===== src/rtl/tt_sweep_pkg.sv =====
// Shared constants and types for the truth-table sweep collector.
package tt_sweep_pkg;

  localparam int unsigned NUM_IN_DEF = 7;
  localparam int unsigned TT_W_DEF   = 2 ** NUM_IN_DEF;
  localparam int unsigned WCNT_W     = 4;

  // Reference signature of the majority-network class under test.
  localparam logic [TT_W_DEF-1:0] EXPECTED_TT_DEF =
    128'hfeeaeac8eca8a888eeeaeac8eca8a880;

  typedef enum logic [1:0] {
    IDLE  = 2'd0,
    SWEEP = 2'd1,
    HOLD  = 2'd2
  } state_e;

endpackage


===== src/rtl/tt_settle_counter.sv =====
// Settle-window counter (wcnt) and pattern index (idx) for the sweep.
// tick: this edge samples the current pattern. last: current pattern is the final one.
module tt_settle_counter
  import tt_sweep_pkg::*;
#(
  parameter int unsigned NUM_IN     = NUM_IN_DEF,
  parameter int unsigned SETTLE_CYC = 1
) (
  input  logic              clk,
  input  logic              rst_n,
  input  logic              clear_i,
  input  logic              en_i,
  output logic              tick_c_o,
  output logic              last_c_o,
  output logic [NUM_IN-1:0] idx_o
);

  localparam logic [NUM_IN-1:0] IDX_LAST = {NUM_IN{1'b1}};

  logic [WCNT_W-1:0] wcnt_q, wcnt_d;
  logic [NUM_IN-1:0] idx_q, idx_d;

  assign tick_c_o = (wcnt_q == WCNT_W'(SETTLE_CYC));
  assign last_c_o = (idx_q == IDX_LAST);
  assign idx_o    = idx_q;

  // Next-state: wait out the settle window, then advance to the next pattern.
  always_comb begin
    wcnt_d = wcnt_q;
    idx_d  = idx_q;
    if (clear_i) begin
      wcnt_d = '0;
      idx_d  = '0;
    end else if (en_i) begin
      if (tick_c_o) begin
        wcnt_d = '0;
        if (!last_c_o) idx_d = idx_q + NUM_IN'(1);
      end else begin
        wcnt_d = wcnt_q + WCNT_W'(1);
      end
    end
  end

  // Counter registers.
  always_ff @(posedge clk or negedge rst_n) begin
    if (!rst_n) begin
      wcnt_q <= '0;
      idx_q  <= '0;
    end else begin
      wcnt_q <= wcnt_d;
      idx_q  <= idx_d;
    end
  end

endmodule


===== src/rtl/tt_sweep_collector.sv =====
// Sweeps all input patterns onto a FUT, assembles its truth table and
// offers it on a valid/ready interface. Optional signature compare is
// enabled by defining SIGNATURE_CHECK_EN.
module tt_sweep_collector
  import tt_sweep_pkg::*;
#(
  parameter int unsigned                 NUM_IN      = NUM_IN_DEF,
  parameter int unsigned                 SETTLE_CYC  = 1,
  parameter logic [(2**NUM_IN)-1:0]      EXPECTED_TT = EXPECTED_TT_DEF
) (
  input  logic                     clk,
  input  logic                     rst_n,
  input  logic                     start,
  output logic                     busy,
  output logic [NUM_IN-1:0]        x,
  input  logic                     f_in,
  output logic                     tt_valid,
  input  logic                     tt_ready,
  output logic [(2**NUM_IN)-1:0]   tt_data,
  output logic [15:0]              sweep_cnt,
  output logic                     match
);

  localparam int unsigned TT_W = 2 ** NUM_IN;

  state_e            state_q;
  logic              busy_q;
  logic              valid_q;
  logic [NUM_IN-1:0] x_q;
  logic [TT_W-1:0]   cap_q;
  logic [15:0]       cnt_q;

  logic              tick_c;
  logic              last_c;
  logic [NUM_IN-1:0] idx_c;

  tt_settle_counter #(
    .NUM_IN     (NUM_IN),
    .SETTLE_CYC (SETTLE_CYC)
  ) u_cnt (
    .clk      (clk),
    .rst_n    (rst_n),
    .clear_i  ((state_q == IDLE) && start),
    .en_i     (state_q == SWEEP),
    .tick_c_o (tick_c),
    .last_c_o (last_c),
    .idx_o    (idx_c)
  );

  assign busy      = busy_q;
  assign x         = x_q;
  assign tt_valid  = valid_q;
  assign tt_data   = cap_q;
  assign sweep_cnt = cnt_q;

  // Sweep control: accept start, capture samples, hold result until handshake.
  always_ff @(posedge clk or negedge rst_n) begin
    if (!rst_n) begin
      state_q <= IDLE;
      busy_q  <= 1'b0;
      valid_q <= 1'b0;
      x_q     <= '0;
      cap_q   <= '0;
      cnt_q   <= '0;
    end else begin
      case (state_q)
        IDLE: begin
          if (start) begin
            state_q <= SWEEP;
            busy_q  <= 1'b1;
            x_q     <= '0;
            cap_q   <= '0;
          end
        end
        SWEEP: begin
          if (tick_c) begin
            cap_q[idx_c] <= f_in;
            if (last_c) begin
              state_q <= HOLD;
              valid_q <= 1'b1;
            end else begin
              x_q <= idx_c + NUM_IN'(1);
            end
          end
        end
        HOLD: begin
          if (tt_ready) begin
            state_q <= IDLE;
            valid_q <= 1'b0;
            busy_q  <= 1'b0;
            cnt_q   <= cnt_q + 16'd1;
          end
        end
        default: state_q <= IDLE;
      endcase
    end
  end

`ifdef SIGNATURE_CHECK_EN
  logic            match_q;
  logic [TT_W-1:0] cap_final_c;

  // Capture value including the sample taken on the HOLD-entry edge.
  always_comb begin
    cap_final_c        = cap_q;
    cap_final_c[idx_c] = f_in;
  end

  // Signature flag: latched on HOLD entry, cleared on leaving HOLD.
  always_ff @(posedge clk or negedge rst_n) begin
    if (!rst_n) begin
      match_q <= 1'b0;
    end else if ((state_q == SWEEP) && tick_c && last_c) begin
      match_q <= (cap_final_c == EXPECTED_TT);
    end else if ((state_q == HOLD) && tt_ready) begin
      match_q <= 1'b0;
    end
  end

  assign match = match_q;
`else
  logic unused_expected;
  assign unused_expected = ^EXPECTED_TT;
  assign match           = 1'b0;
`endif

endmodule

===== config.mk =====
export PLATFORM = ihp-sg13g2
export DESIGN_NAME = tt_sweep_collector
export DESIGN_NICKNAME = d
export VERILOG_FILES = /design/src/rtl/tt_sweep_pkg.sv /design/src/rtl/tt_settle_counter.sv /design/src/rtl/tt_sweep_collector.sv
export SDC_FILE = /design/constraint.sdc
export NUM_CORES = 1
export LEC_CHECK = 0
export BUFFER_PORTS_ARGS = -buffer_cell sg13g2_buf_2
export CAP_MARGIN = 30
export CORE_MARGIN = 22
export CORE_UTILIZATION = 50
export CTS_CLUSTER_SIZE = 7
export DETAILED_ROUTE_END_ITERATION = 10
export GPL_TIMING_DRIVEN = 1
export PLACE_DENSITY = 0.73
export SLEW_MARGIN = 10
export SYNTH_ARGS = -nofsm -noshare
export SYNTH_HDL_FRONTEND = slang
export SYNTH_SLANG_ARGS = --single-unit

===== constraint.sdc =====
create_clock -name clk -period 1.35 [get_ports clk]
set_input_delay 0.2025 -clock clk [delete_from_list [all_inputs] [get_ports clk]]
set_output_delay 0.2025 -clock clk [all_outputs]
set_load 0.005 [all_outputs]

==> flow_metrics.env, run 1 <==
export IMPL_min_period_ps=1320
export IMPL_root_buffer="buf_8"
export IMPL_ir_drop_uv=16600
export IMPL_critical_path_class="reg -> reg"
export IMPL_drv_slew=0
export IMPL_final_hold_viol_count=0
export IMPL_total_power_mw=16.1
export IMPL_synth_area_mm2=0.0181
export IMPL_synth_cell_type_count=35
export IMPL_drc=0
export IMPL_core_area_mm2=0.0358
export IMPL_drv_cap=0
export IMPL_fp_row_count=50
export IMPL_yosysWarnings=1
export IMPL_num_nets_final=1489
export IMPL_r2r_start="u_cnt.idx_o[5]$_DFFE_PN0P_"
export IMPL_routed_wl_um=46700
export IMPL_reg2reg_to="tt_data[101]$_DFFE_PN0P_"
export IMPL_synth_seq_cells=166
export IMPL_skew_ps=17.2
export IMPL_first_iter_violations=902
export IMPL_power_leakage_nw=1000
export IMPL_die_w_um=234
export IMPL_grt_use_total_pct=11.0
export IMPL_seq_area_frac_synth_pct=45.0
export IMPL_grt_antenna_before_repair=0
export IMPL_port_buffers=157
export IMPL_detailed_place_area_mm2=0.0203
export IMPL_start_kind="register"
export IMPL_power_density_mw_per_mm2=733
export IMPL_ff2ff_setup_slack_ps=30
export IMPL_worst_pin_slew_ps=285
export IMPL_grt_start_max_net_pins=17
export IMPL_clkLatencyLatePin_ps=380
export IMPL_dr_wl_metal4_um=3430
export IMPL_dpl_worst_slack_ps=1.15
export IMPL_antenna_left=0
export IMPL_status="finished with violations"
export IMPL_area_growth_pct=21.6
export IMPL_initial_core_util_pct=50.4
export IMPL_htree_num_levels=5
export IMPL_drv_fanout=1
export IMPL_vias=10200
export IMPL_avgSynthCellArea_um2=15.8
export IMPL_path_clk_slew_ps=30
export IMPL_wl_per_cell_um=31.4
export IMPL_rsz0062_at_grt="true"
export IMPL_max_clock_path_buffers=3
export IMPL_dp_final_hpwl_um=35700
export IMPL_period_share_pct=97.9
export IMPL_vias_per_cell=6.89
export IMPL_die_h_um=234
export IMPL_arrival_ps=1580
export IMPL_drt_metal2_wl_um=22300
export IMPL_io_pin_count=159
export IMPL_clock_sinks=166
export IMPL_end_kind="register"
export IMPL_layout_drive_gt1_share_pct=23.9
export IMPL_drt_pass1_iterations=5
export IMPL_grt_pass1_wl_um=70000
export IMPL_antenna_cells=0
export IMPL_wl_metal3_um=20900
export IMPL_rr_worst_depth=6
export IMPL_cts_buffers=49
export IMPL_synth_net_count=1146
export IMPL_setup_viol=0
export IMPL_cp_data_required_time_ps=1600
export IMPL_worst_hold_path_type="in -> async"
export IMPL_grt_pass1_vias=9991
export IMPL_setup_tns_ps=0
export IMPL_die_area_mm2=0.0548
export IMPL_finalInstanceArea_mm2=0.0220
export IMPL_slew_headroom_pct=88.6
export IMPL_tapcell_inserted=0
export IMPL_fmax_mhz=757
export IMPL_fin_ws_ps=28.3
export IMPL_failed_checks="max-fanout violations"
export IMPL_gp_congestion=0.517
export IMPL_cp_max_fo=8
export IMPL_postSynthCellCount=1141
export IMPL_grt_ovfl_total=0
export IMPL_cts_tree="built"
[metal layers]
layer   track usage [%]  part of all wire, %  vias to the layer above
Metal3             17.5                   45                      499
Metal1                -                    -                     4932
Metal5                0                 0.18                        -
Metal2             26.7                   48                     4798
Metal4             1.17                  7.3                       16
[how the worst max path moves through the flow]
stage	start	end	slack (ps)	cells after the start
finish	u_cnt.idx_o[5]$_DFFE_PN0P_	tt_data[101]$_DFFE_PN0P_	30	6
global route	u_cnt.idx_o[2]$_DFFE_PN0P_	tt_data[15]$_DFFE_PN0P_	-2	5
CTS	u_cnt.wcnt_q[0]$_DFFE_PN0P_	tt_data[35]$_DFFE_PN0P_	20	7
detailed placement	u_cnt.wcnt_q[1]$_DFFE_PN0P_	tt_data[86]$_DFFE_PN0P_	1	6
global placement	u_cnt.wcnt_q[1]$_DFFE_PN0P_	tt_data[83]$_DFFE_PN0P_	30	6
floorplan	state_q[0]$_DFFE_PN0P_	sweep_cnt[9]$_DFFE_PN0P_	300	7
[cells in the final DEF (no fill, tap or decap), types with 9 or more instances in the layout]
master,netlist,layout
buf_2,42,221
buf_8,27,55
nand3_1,168,168
buf_16,1,16
a21o_1,13,13
inv_1,141,147
buf_1,70,186
xnor2_1,15,15
a221oi_1,129,129
nand4_1,79,79
o21ai_1,136,136
nand3b_1,11,11
buf_4,21,23
nand2b_1,12,12
nand2_1,13,13
dfrbpq_1,166,160
nor2_1,11,10
and2_1,10,10
nor2_2,18,19
or3_1,9,9
[cell type report]
cell class,count,area [um^2]
tie,1,7.26
multi-input combinational,672,7280
fill,1885,13900
inverter,141,767
clock inverter,6,32.7
clock buffer,49,1500
sequential,166,8140
timing repair buffer,453,4220
[timing repair]
| action | CTS | global route |
|---|---|---|
| pin swaps | 1 | 9 |
| setup buffers | 1 | 14 |
| hold buffers | 1 | 0 |
| endpoints found under the setup margin | 18 | 68 |
| hold endpoints to repair | 1 | 0 |
| resized for setup | 1 | 19 |
[kinds of logic (layout without fill, tap and decap cells)]
kind of cell | after synthesis | in the layout | synth area share (%)
xor gates and xnor gates | 20 | 20 | 1.61
other | 1 | 1 | 0.0402
DFF | 166 | 166 | 45.0
buffers and inverters | 302 | 649 | 14.6
and+or+nand+nor | 363 | 363 | 19.9
AOI/OAI and AO/OA | 287 | 287 | 18.6
muxes | 2 | 2 | 0.201
[cells in the mapped netlist]
cell      count  share of area [%]
a21o_1       13               0.91
a21oi_1       6               0.30
a221oi_1    129                 10
a22oi_1       3               0.18
and2_1       10               0.50
and3_1        2               0.14
and4_1        2               0.16
buf_1        70                2.8
buf_16        1               0.25
buf_2        42                2.1
buf_4        21                1.7
buf_8        27                3.5
dfrbpq_1    166                 45
inv_1       141                4.3
mux2_1        2               0.20
nand2_1      13               0.52
nand2_2       4               0.24
nand2b_1     12               0.60
nand2b_2      1              0.080
nand3_1     168                8.4
nand3b_1     11               0.77
nand4_1      79                4.8
nor2_1       11               0.44
nor2_2       18                1.1
nor2b_1       6               0.30
nor2b_2       2               0.14
nor3_1        4               0.20
nor3_2        2               0.18
nor4_2        3               0.36
o21ai_1     136                6.8
or2_1         6               0.30
or3_1         9               0.63
tielo         1              0.040
xnor2_1      15                1.2
xor2_1        5               0.40
[sequential cells by signal, indices dropped and copies added (netlist names)]
| name | count |
|---|---|
| x | 7 |
| tt_valid | 1 |
| u_cnt.idx_o | 7 |
| sweep_cnt | 16 |
| tt_data | 128 |
| state_q | 2 |
| u_cnt.wcnt_q | 4 |
| busy | 1 |
[worst max-delay path: stages (launching register included)]
cell and delay [ps]:
dfrbpq_1 240, buf_8 120, and2_1 220, buf_2 190
nand4_1 130, a221oi_1 200, o21ai_1 100
[stage by stage]
| stage | utilization (%) | hold slack (ps) | cells |
|---|---|---|---|
| 6_report | 61.3 | 71.4 | 1488 |
| 5_1_grt | 61.3 | 49.9 | 1488 |
| 4_1_cts | 60.9 | 66.6 | 1474 |
| 3_5_place_dp | 56.5 | 274 | 1417 |
| 3_3_place_gp | 56.5 | 269 | 1417 |
| 2_1_floorplan | - | 268 | 1141 |
[power breakdown]
group | switching (mW) | internal, mW
sequential | 0.209 | 7.19
clock | 1.66 | 3.53
combinational | 2.18 | 1.32
total | 4.05 | 12.0
Power figures use the tool's default switching activity.
==> inputs of run 2 (changes only) <==
--- a/config.mk
+++ b/config.mk
@@ -12,7 +12,7 @@
 export CTS_CLUSTER_SIZE = 7
 export DETAILED_ROUTE_END_ITERATION = 10
 export GPL_TIMING_DRIVEN = 1
-export PLACE_DENSITY = 0.73
+export PLACE_DENSITY = 0.72
 export SLEW_MARGIN = 10
 export SYNTH_ARGS = -nofsm -noshare
 export SYNTH_HDL_FRONTEND = slang
==> run 2 against run 1 <==
Against the previous run: the flow still finishes with violations (max-fanout violations); worst hold slack improved by 130 ps; register-to-register slack is essentially flat; die area did not move; combinational power shrank 4%; clock power is essentially flat; via count down 1.5%; global-route usage decreased by 0.095 points.
==> flow_metrics.env, run 2 (synthesis results as in run 1) <==
export IMPL_status="finished with violations"
export IMPL_failed_checks="max-fanout violations"
export IMPL_routed_wl_um=45900
export IMPL_core_area_mm2=0.0358
export IMPL_arrival_ps=1560
export IMPL_dp_final_hpwl_um=35600
export IMPL_antenna_left=0
export IMPL_cts_tree="built"
export IMPL_grt_antenna_before_repair=0
export IMPL_gp_congestion=0.513
export IMPL_fmax_mhz=760
export IMPL_crit_buf_inv=3
export IMPL_antenna_cells=0
export IMPL_ir_drop_uv=13300
export IMPL_drv_fanout=1
export IMPL_slew_headroom_pct=88.0
export IMPL_pwr_share_seq_pct=46.4
export IMPL_cts_buffers=49
export IMPL_grt_start_max_net_pins=17
export IMPL_r2r_start="u_cnt.idx_o[6]$_DFFE_PN0P_"
export IMPL_final_cells=1496
export IMPL_power_leakage_nw=1000
export IMPL_grt_use_total_pct=10.9
export IMPL_area_growth_pct=21.4
export IMPL_start_kind="register"
export IMPL_root_buffer="buf_8"
export IMPL_setup_tns_ps=0
export IMPL_end_kind="register"
export IMPL_vias_per_cell=6.74
export IMPL_p_switching_mw=3.99
export IMPL_final_cell_mix="buf_2 (224), buf_1 (199), nand3_1 (168), dfrbpq_1 (161), inv_1 (147)"
export IMPL_skew_ps=9.53
export IMPL_min_delay_start="start"
export IMPL_placedCellCount=1429
export IMPL_clockPowerShare_pct=32.5
export IMPL_die_w_um=234
export IMPL_die_h_um=234
export IMPL_first_iter_violations=727
export IMPL_grt_ovfl_total=0
export IMPL_drc=0
export IMPL_port_buffers=157
export IMPL_drv_slew=0
export IMPL_switching_share_pct=25.0
export IMPL_min_period_ps=1320
export IMPL_tapcell_inserted=0
export IMPL_die_area_mm2=0.0548
export IMPL_slowest_stage="a221oi_1"
export IMPL_critical_path_class="reg -> reg"
export IMPL_clkLatencyLatePin_ps=370
export IMPL_drt_metal2_wl_um=22600
export IMPL_drt_pass1_iterations=5
export IMPL_drv_cap=0
export IMPL_worst_pin_slew_ps=302
export IMPL_dr_wl_metal4_um=2550
export IMPL_wl_per_cell_um=30.7
export IMPL_fp_row_count=50
export IMPL_io_pin_count=159
export IMPL_worst_hold_path_type="in -> reg"
export IMPL_wl_metal3_um=20800
export IMPL_grt_pass1_wl_um=70000
export IMPL_cp_startpoint="u_cnt.idx_o[6]$_DFFE_PN0P_"
export IMPL_grt_pass1_vias=10200
export IMPL_num_nets_final=1497
export IMPL_largest_reg_flops=128
export IMPL_multi_input_comb_area_mm2=0.00728
export IMPL_crit_chain="buf_2, nor2b_1, buf_8, buf_1, nand4_1, a221oi_1, o21ai_1"
export IMPL_path_clk_slew_ps=30
export IMPL_vias=10100
export IMPL_setup_viol=0
export IMPL_initial_core_util_pct=50.4
export IMPL_cp_data_required_time_ps=1600
export IMPL_cp_top_family="buffers and inverters"
export IMPL_rsz0062_at_grt="true"
export IMPL_max_clock_path_buffers=3
export IMPL_fillerInstances=1908
export IMPL_period_share_pct=97.5
export IMPL_cp_max_fo=8
export IMPL_intPower_mw=11.9
export IMPL_htree_num_levels=5
export IMPL_layout_drive_gt1_share_pct=23.3
export IMPL_final_common_cell="buf_2"
export IMPL_regArea_mm2=0.00814
export IMPL_power_density_mw_per_mm2=727
export IMPL_final_hold_viol_count=0
export IMPL_combPwrFrac_pct=21.1
export IMPL_max_stage_delay_ps=230
export IMPL_clock_sinks=166
[run 2: changes by cell type in the layout (fill, tap and decap cells not counted), sizes merged]
cell	before	now
buf	501	509
[run 2: worst paths after layout]
| check | end | slack (ps) | cells after the start |
|---|---|---|---|
| worst max-delay path | tt_data[54]$_DFFE_PN0P_ | 30 | 7 |
| worst min-delay path | state_q[0]$_DFFE_PN0P_ | 200 | 3 |
| worst max register to register | tt_data[54]$_DFFE_PN0P_ | 30 | 7 |
| worst min register to register | sweep_cnt[15]$_DFFE_PN0P_ | 280 | 1 |
| max in group asynchronous | tt_data[101]$_DFFE_PN0P_ | 750 | 3 |
| min in group asynchronous | tt_data[95]$_DFFE_PN0P_ | 230 | 2 |
[run 2: cell type report]
class / instances / area share (%)
Sequential cell: 166 / 37.1
Multi-Input combinational cell: 672 / 33.2
Timing Repair Buffer: 461 / 19.1
Clock buffer: 49 / 6.86
Inverter: 141 / 3.50
Clock inverter: 6 / 0.149
Tie cell: 1 / 0.0331
[run 2: metrics by stage]
stage | utilization (%) | power (mW) | hold slack [ps] | setup WS, ps | cell area, um^2
finish | 61.2 | 15.9 | 196 | 34.1 | 21900
floorplan | - | 9.68 | 268 | 302 | 18100
global route | 61.2 | 16.5 | 182 | -43.5 | 21900
detailed placement | 56.3 | 10.6 | 278 | -161 | 20200
global placement | 56.3 | 10.5 | 270 | 59.2 | 20200
CTS | 60.7 | 15.8 | 156 | 6.39 | 21800
[run 2: power by group through the flow]
| stage | registers [mW] | logic (mW) | clock network [mW] |
|---|---|---|---|
| final | 7.40 | 3.37 | 5.17 |
| after global routing | 7.43 | 3.64 | 5.42 |
| after global placement | 7.42 | 3.13 | 0 |
| after CTS | 7.38 | 3.23 | 5.20 |
| after floorplan | 7.36 | 2.31 | 0 |
| after detailed placement | 7.44 | 3.18 | 0 |
[run 2: worst reg2reg max path, stage by stage, from the launching register on]
cell and delay (ps):
dfrbpq_1 220, buf_2 120, nor2b_1 130, buf_8 120
buf_1 150, nand4_1 140, a221oi_1 230, o21ai_1 90
[run 2: what timing repair did]
| action | CTS | global route |
|---|---|---|
| gates resized for setup | 7 | 24 |
| setup buffers | 1 | 11 |
| hold buffers | 1 | 0 |
| pin swaps | 1 | 11 |
| hold endpoints to repair | 1 | 0 |
| endpoints found under the setup margin | 26 | 79 |
[run 2: per-layer routing]
layer | up-vias | global-route usage, % | part of all wire (%)
Metal3 | 421 | 17.7 | 45
Metal5 | - | 0 | 0.083
Metal4 | 4 | 0.393 | 5.5
Metal2 | 4710 | 26.7 | 49
Metal1 | 4952 | - | -
==> inputs of run 3 (changes only) <==
--- a/config.mk
+++ b/config.mk
@@ -13,6 +13,7 @@
 export DETAILED_ROUTE_END_ITERATION = 10
 export GPL_TIMING_DRIVEN = 1
 export PLACE_DENSITY = 0.72
+export SETUP_SLACK_MARGIN = 0.5
 export SLEW_MARGIN = 10
 export SYNTH_ARGS = -nofsm -noshare
 export SYNTH_HDL_FRONTEND = slang
==> run 3 against run 2 <==
Against the previous run: the run still ends with max-fanout violations unresolved; die area unchanged; wire length increased by 22%; setup slack got worse by 30 ps; clock skew increased by 12 ps; global-route usage increased by 0.69 points; critical path depth unchanged; final cell count increased by 13%; utilization increased by 12 points; clock power increased by 1%; worst hold slack got worse by 100 ps; power increased by 12%; count of clock-buffer cells in the layout unchanged; largest cell class unchanged; largest power group unchanged; highest routed layer unchanged.
==> flow_metrics.env, run 3 (synthesis results as in run 1) <==
export IMPL_status="finished with violations"
export IMPL_failed_checks="max-fanout violations"
export IMPL_final_hold_viol_count=0
export IMPL_layout_drive_gt1_share_pct=32.6
export IMPL_power_density_mw_per_mm2=681
export IMPL_vias=11700
export IMPL_fillerInstances=1451
export IMPL_dp_final_hpwl_um=35200
export IMPL_intPower_mw=13.3
export IMPL_drt_pass1_iterations=5
export IMPL_fin_ws_ps=3.90
export IMPL_largest_reg_flops=128
export IMPL_setup_viol=0
export IMPL_port_buffers=157
export IMPL_vias_per_cell=6.93
export IMPL_grt_pass1_vias=10600
export IMPL_drc=0
export IMPL_drv_cap=0
export IMPL_pwr_share_seq_pct=41.9
export IMPL_switching_share_pct=25.5
export IMPL_grt_pass1_wl_um=74000
export IMPL_grt_start_max_net_pins=17
export IMPL_final_cells=1695
export IMPL_min_period_ps=1350
export IMPL_cts_tree="built"
export IMPL_cp_max_fo=7
export IMPL_max_stage_delay_ps=250
export IMPL_final_cell_mix="buf_1 (298), buf_2 (207), nand3_1 (168), inv_1 (144), o21ai_1 (136)"
export IMPL_area_growth_pct=44.7
export IMPL_antenna_cells=0
export IMPL_start_kind="register"
export IMPL_grt_use_total_pct=11.6
export IMPL_path_clk_slew_ps=30
export IMPL_ff2ff_setup_slack_ps=4
export IMPL_wl_per_cell_um=32.9
export IMPL_core_area_mm2=0.0358
export IMPL_reg2reg_to="tt_data[40]$_DFFE_PN0P_"
export IMPL_dpl_worst_slack_ps=7.65
export IMPL_root_buffer="buf_8"
export IMPL_grt_antenna_before_repair=0
export IMPL_crit_path_frequent_cell="buf_16"
export IMPL_multi_input_comb_area_mm2=0.00735
export IMPL_initial_core_util_pct=50.4
export IMPL_fp_row_count=50
export IMPL_io_pin_count=159
export IMPL_worst_hold_path_type="in -> reg"
export IMPL_rsz0062_at_grt="true"
export IMPL_rr_worst_depth=7
export IMPL_die_h_um=234
export IMPL_num_nets_final=1696
export IMPL_clkLatencyLatePin_ps=390
export IMPL_die_area_mm2=0.0548
export IMPL_clockPowerShare_pct=29.4
export IMPL_crit_chain="nand2b_2, nor4_2, buf_8, buf_16, buf_16, nand3_1, o21ai_1"
export IMPL_slew_headroom_pct=89.5
export IMPL_cp_startpoint="u_cnt.wcnt_q[1]$_DFFE_PN0P_"
export IMPL_routed_wl_um=55800
export IMPL_gp_congestion=0.517
export IMPL_cts_buffers=49
export IMPL_endpoint="tt_data[40]$_DFFE_PN0P_"
export IMPL_regArea_mm2=0.00829
export IMPL_drv_slew=0
export IMPL_total_power_mw=17.8
export IMPL_critical_path_class="reg -> reg"
export IMPL_grt_ovfl_total=0
export IMPL_worst_pin_slew_ps=264
export IMPL_skew_ps=21.1
export IMPL_power_leakage_nw=881
export IMPL_antenna_left=0
export IMPL_htree_num_levels=5
export IMPL_placedCellCount=1418
export IMPL_end_kind="register"
export IMPL_setup_tns_ps=0
export IMPL_ir_drop_uv=12400
export IMPL_p_switching_mw=4.54
export IMPL_arrival_ps=1570
export IMPL_tapcell_inserted=0
export IMPL_clock_sinks=166
export IMPL_max_clock_path_buffers=3
export IMPL_period_share_pct=99.7
export IMPL_slowest_stage="nor4_2"
export IMPL_holdWs_ps=93.0
export IMPL_final_common_cell="buf_1"
export IMPL_fmax_mhz=743
export IMPL_first_iter_violations=1328
export IMPL_die_w_um=234
export IMPL_cp_data_required_time_ps=1570
export IMPL_r2r_start="u_cnt.wcnt_q[1]$_DFFE_PN0P_"
export IMPL_drv_fanout=1
export IMPL_combPwrFrac_pct=28.7
-- run 3: worst min path at each step --
stage	startpoint	cells past startpoint	end	slack, ps
detailed placement	sweep_cnt[15]$_DFFE_PN0P_	1	sweep_cnt[15]$_DFFE_PN0P_	290
global placement	sweep_cnt[15]$_DFFE_PN0P_	1	sweep_cnt[15]$_DFFE_PN0P_	270
CTS	tt_ready	4	busy$_DFFE_PN0P_	80
floorplan	sweep_cnt[12]$_DFFE_PN0P_	1	sweep_cnt[12]$_DFFE_PN0P_	270
global route	tt_ready	4	busy$_DFFE_PN0P_	90
finish	tt_ready	4	busy$_DFFE_PN0P_	90
-- run 3: repair_timing --
item / CTS / global route
setup buffers: 132 / 89
gates resized for setup: 222 / 169
endpoints found under the setup margin: 306 / 318
pin swaps: 49 / 57
gates cloned: 0 / 0
hold buffers: 1 / 0
endpoints found under the hold margin: 1 / 0
-- run 3: metrics by stage --
stage / cell area [um^2] / utilization, %
5_1_grt: 26100 / 72.9
6_report: 26100 / 72.9
4_1_cts: 23900 / 66.7
2_1_floorplan: 18300 / -
3_5_place_dp: 20100 / 56.1
3_3_place_gp: 20100 / 56.1
-- run 3: power by group through the flow --
stage / Sequential (mW) / Clock, mW / Combinational [mW]
floorplan: 7.36 / 0 / 2.42
global placement: 7.44 / 0 / 3.26
detailed placement: 7.45 / 0 / 3.30
CTS: 7.42 / 5.19 / 4.04
global route: 7.48 / 5.44 / 5.34
finish: 7.46 / 5.23 / 5.10
-- run 3: metal layers --
layer,GRT usage [%],up-vias,wire length (um)
Metal1,-,5360,-
Metal2,29.3,5451,26900
Metal3,18.0,890,22600
Metal4,0.562,39,6090
Metal5,0,-,227
-- run 3: area by class of cell --
type / count / area share, %
sequential: 166 / 31.7
timing repair buffer: 660 / 31.3
multi-input combinational: 672 / 28.1
clock buffer: 49 / 5.76
inverter: 141 / 2.96
clock inverter: 6 / 0.125
tie: 1 / 0.0278
-- run 3: critical path, delay by kind of cell (launching register included) --
| kind | cells | cell delay, ps |
|---|---|---|
| compound gates | 1 | 90 |
| buf+inv | 3 | 360 |
| simple gates | 3 | 500 |
| flops | 1 | 220 |
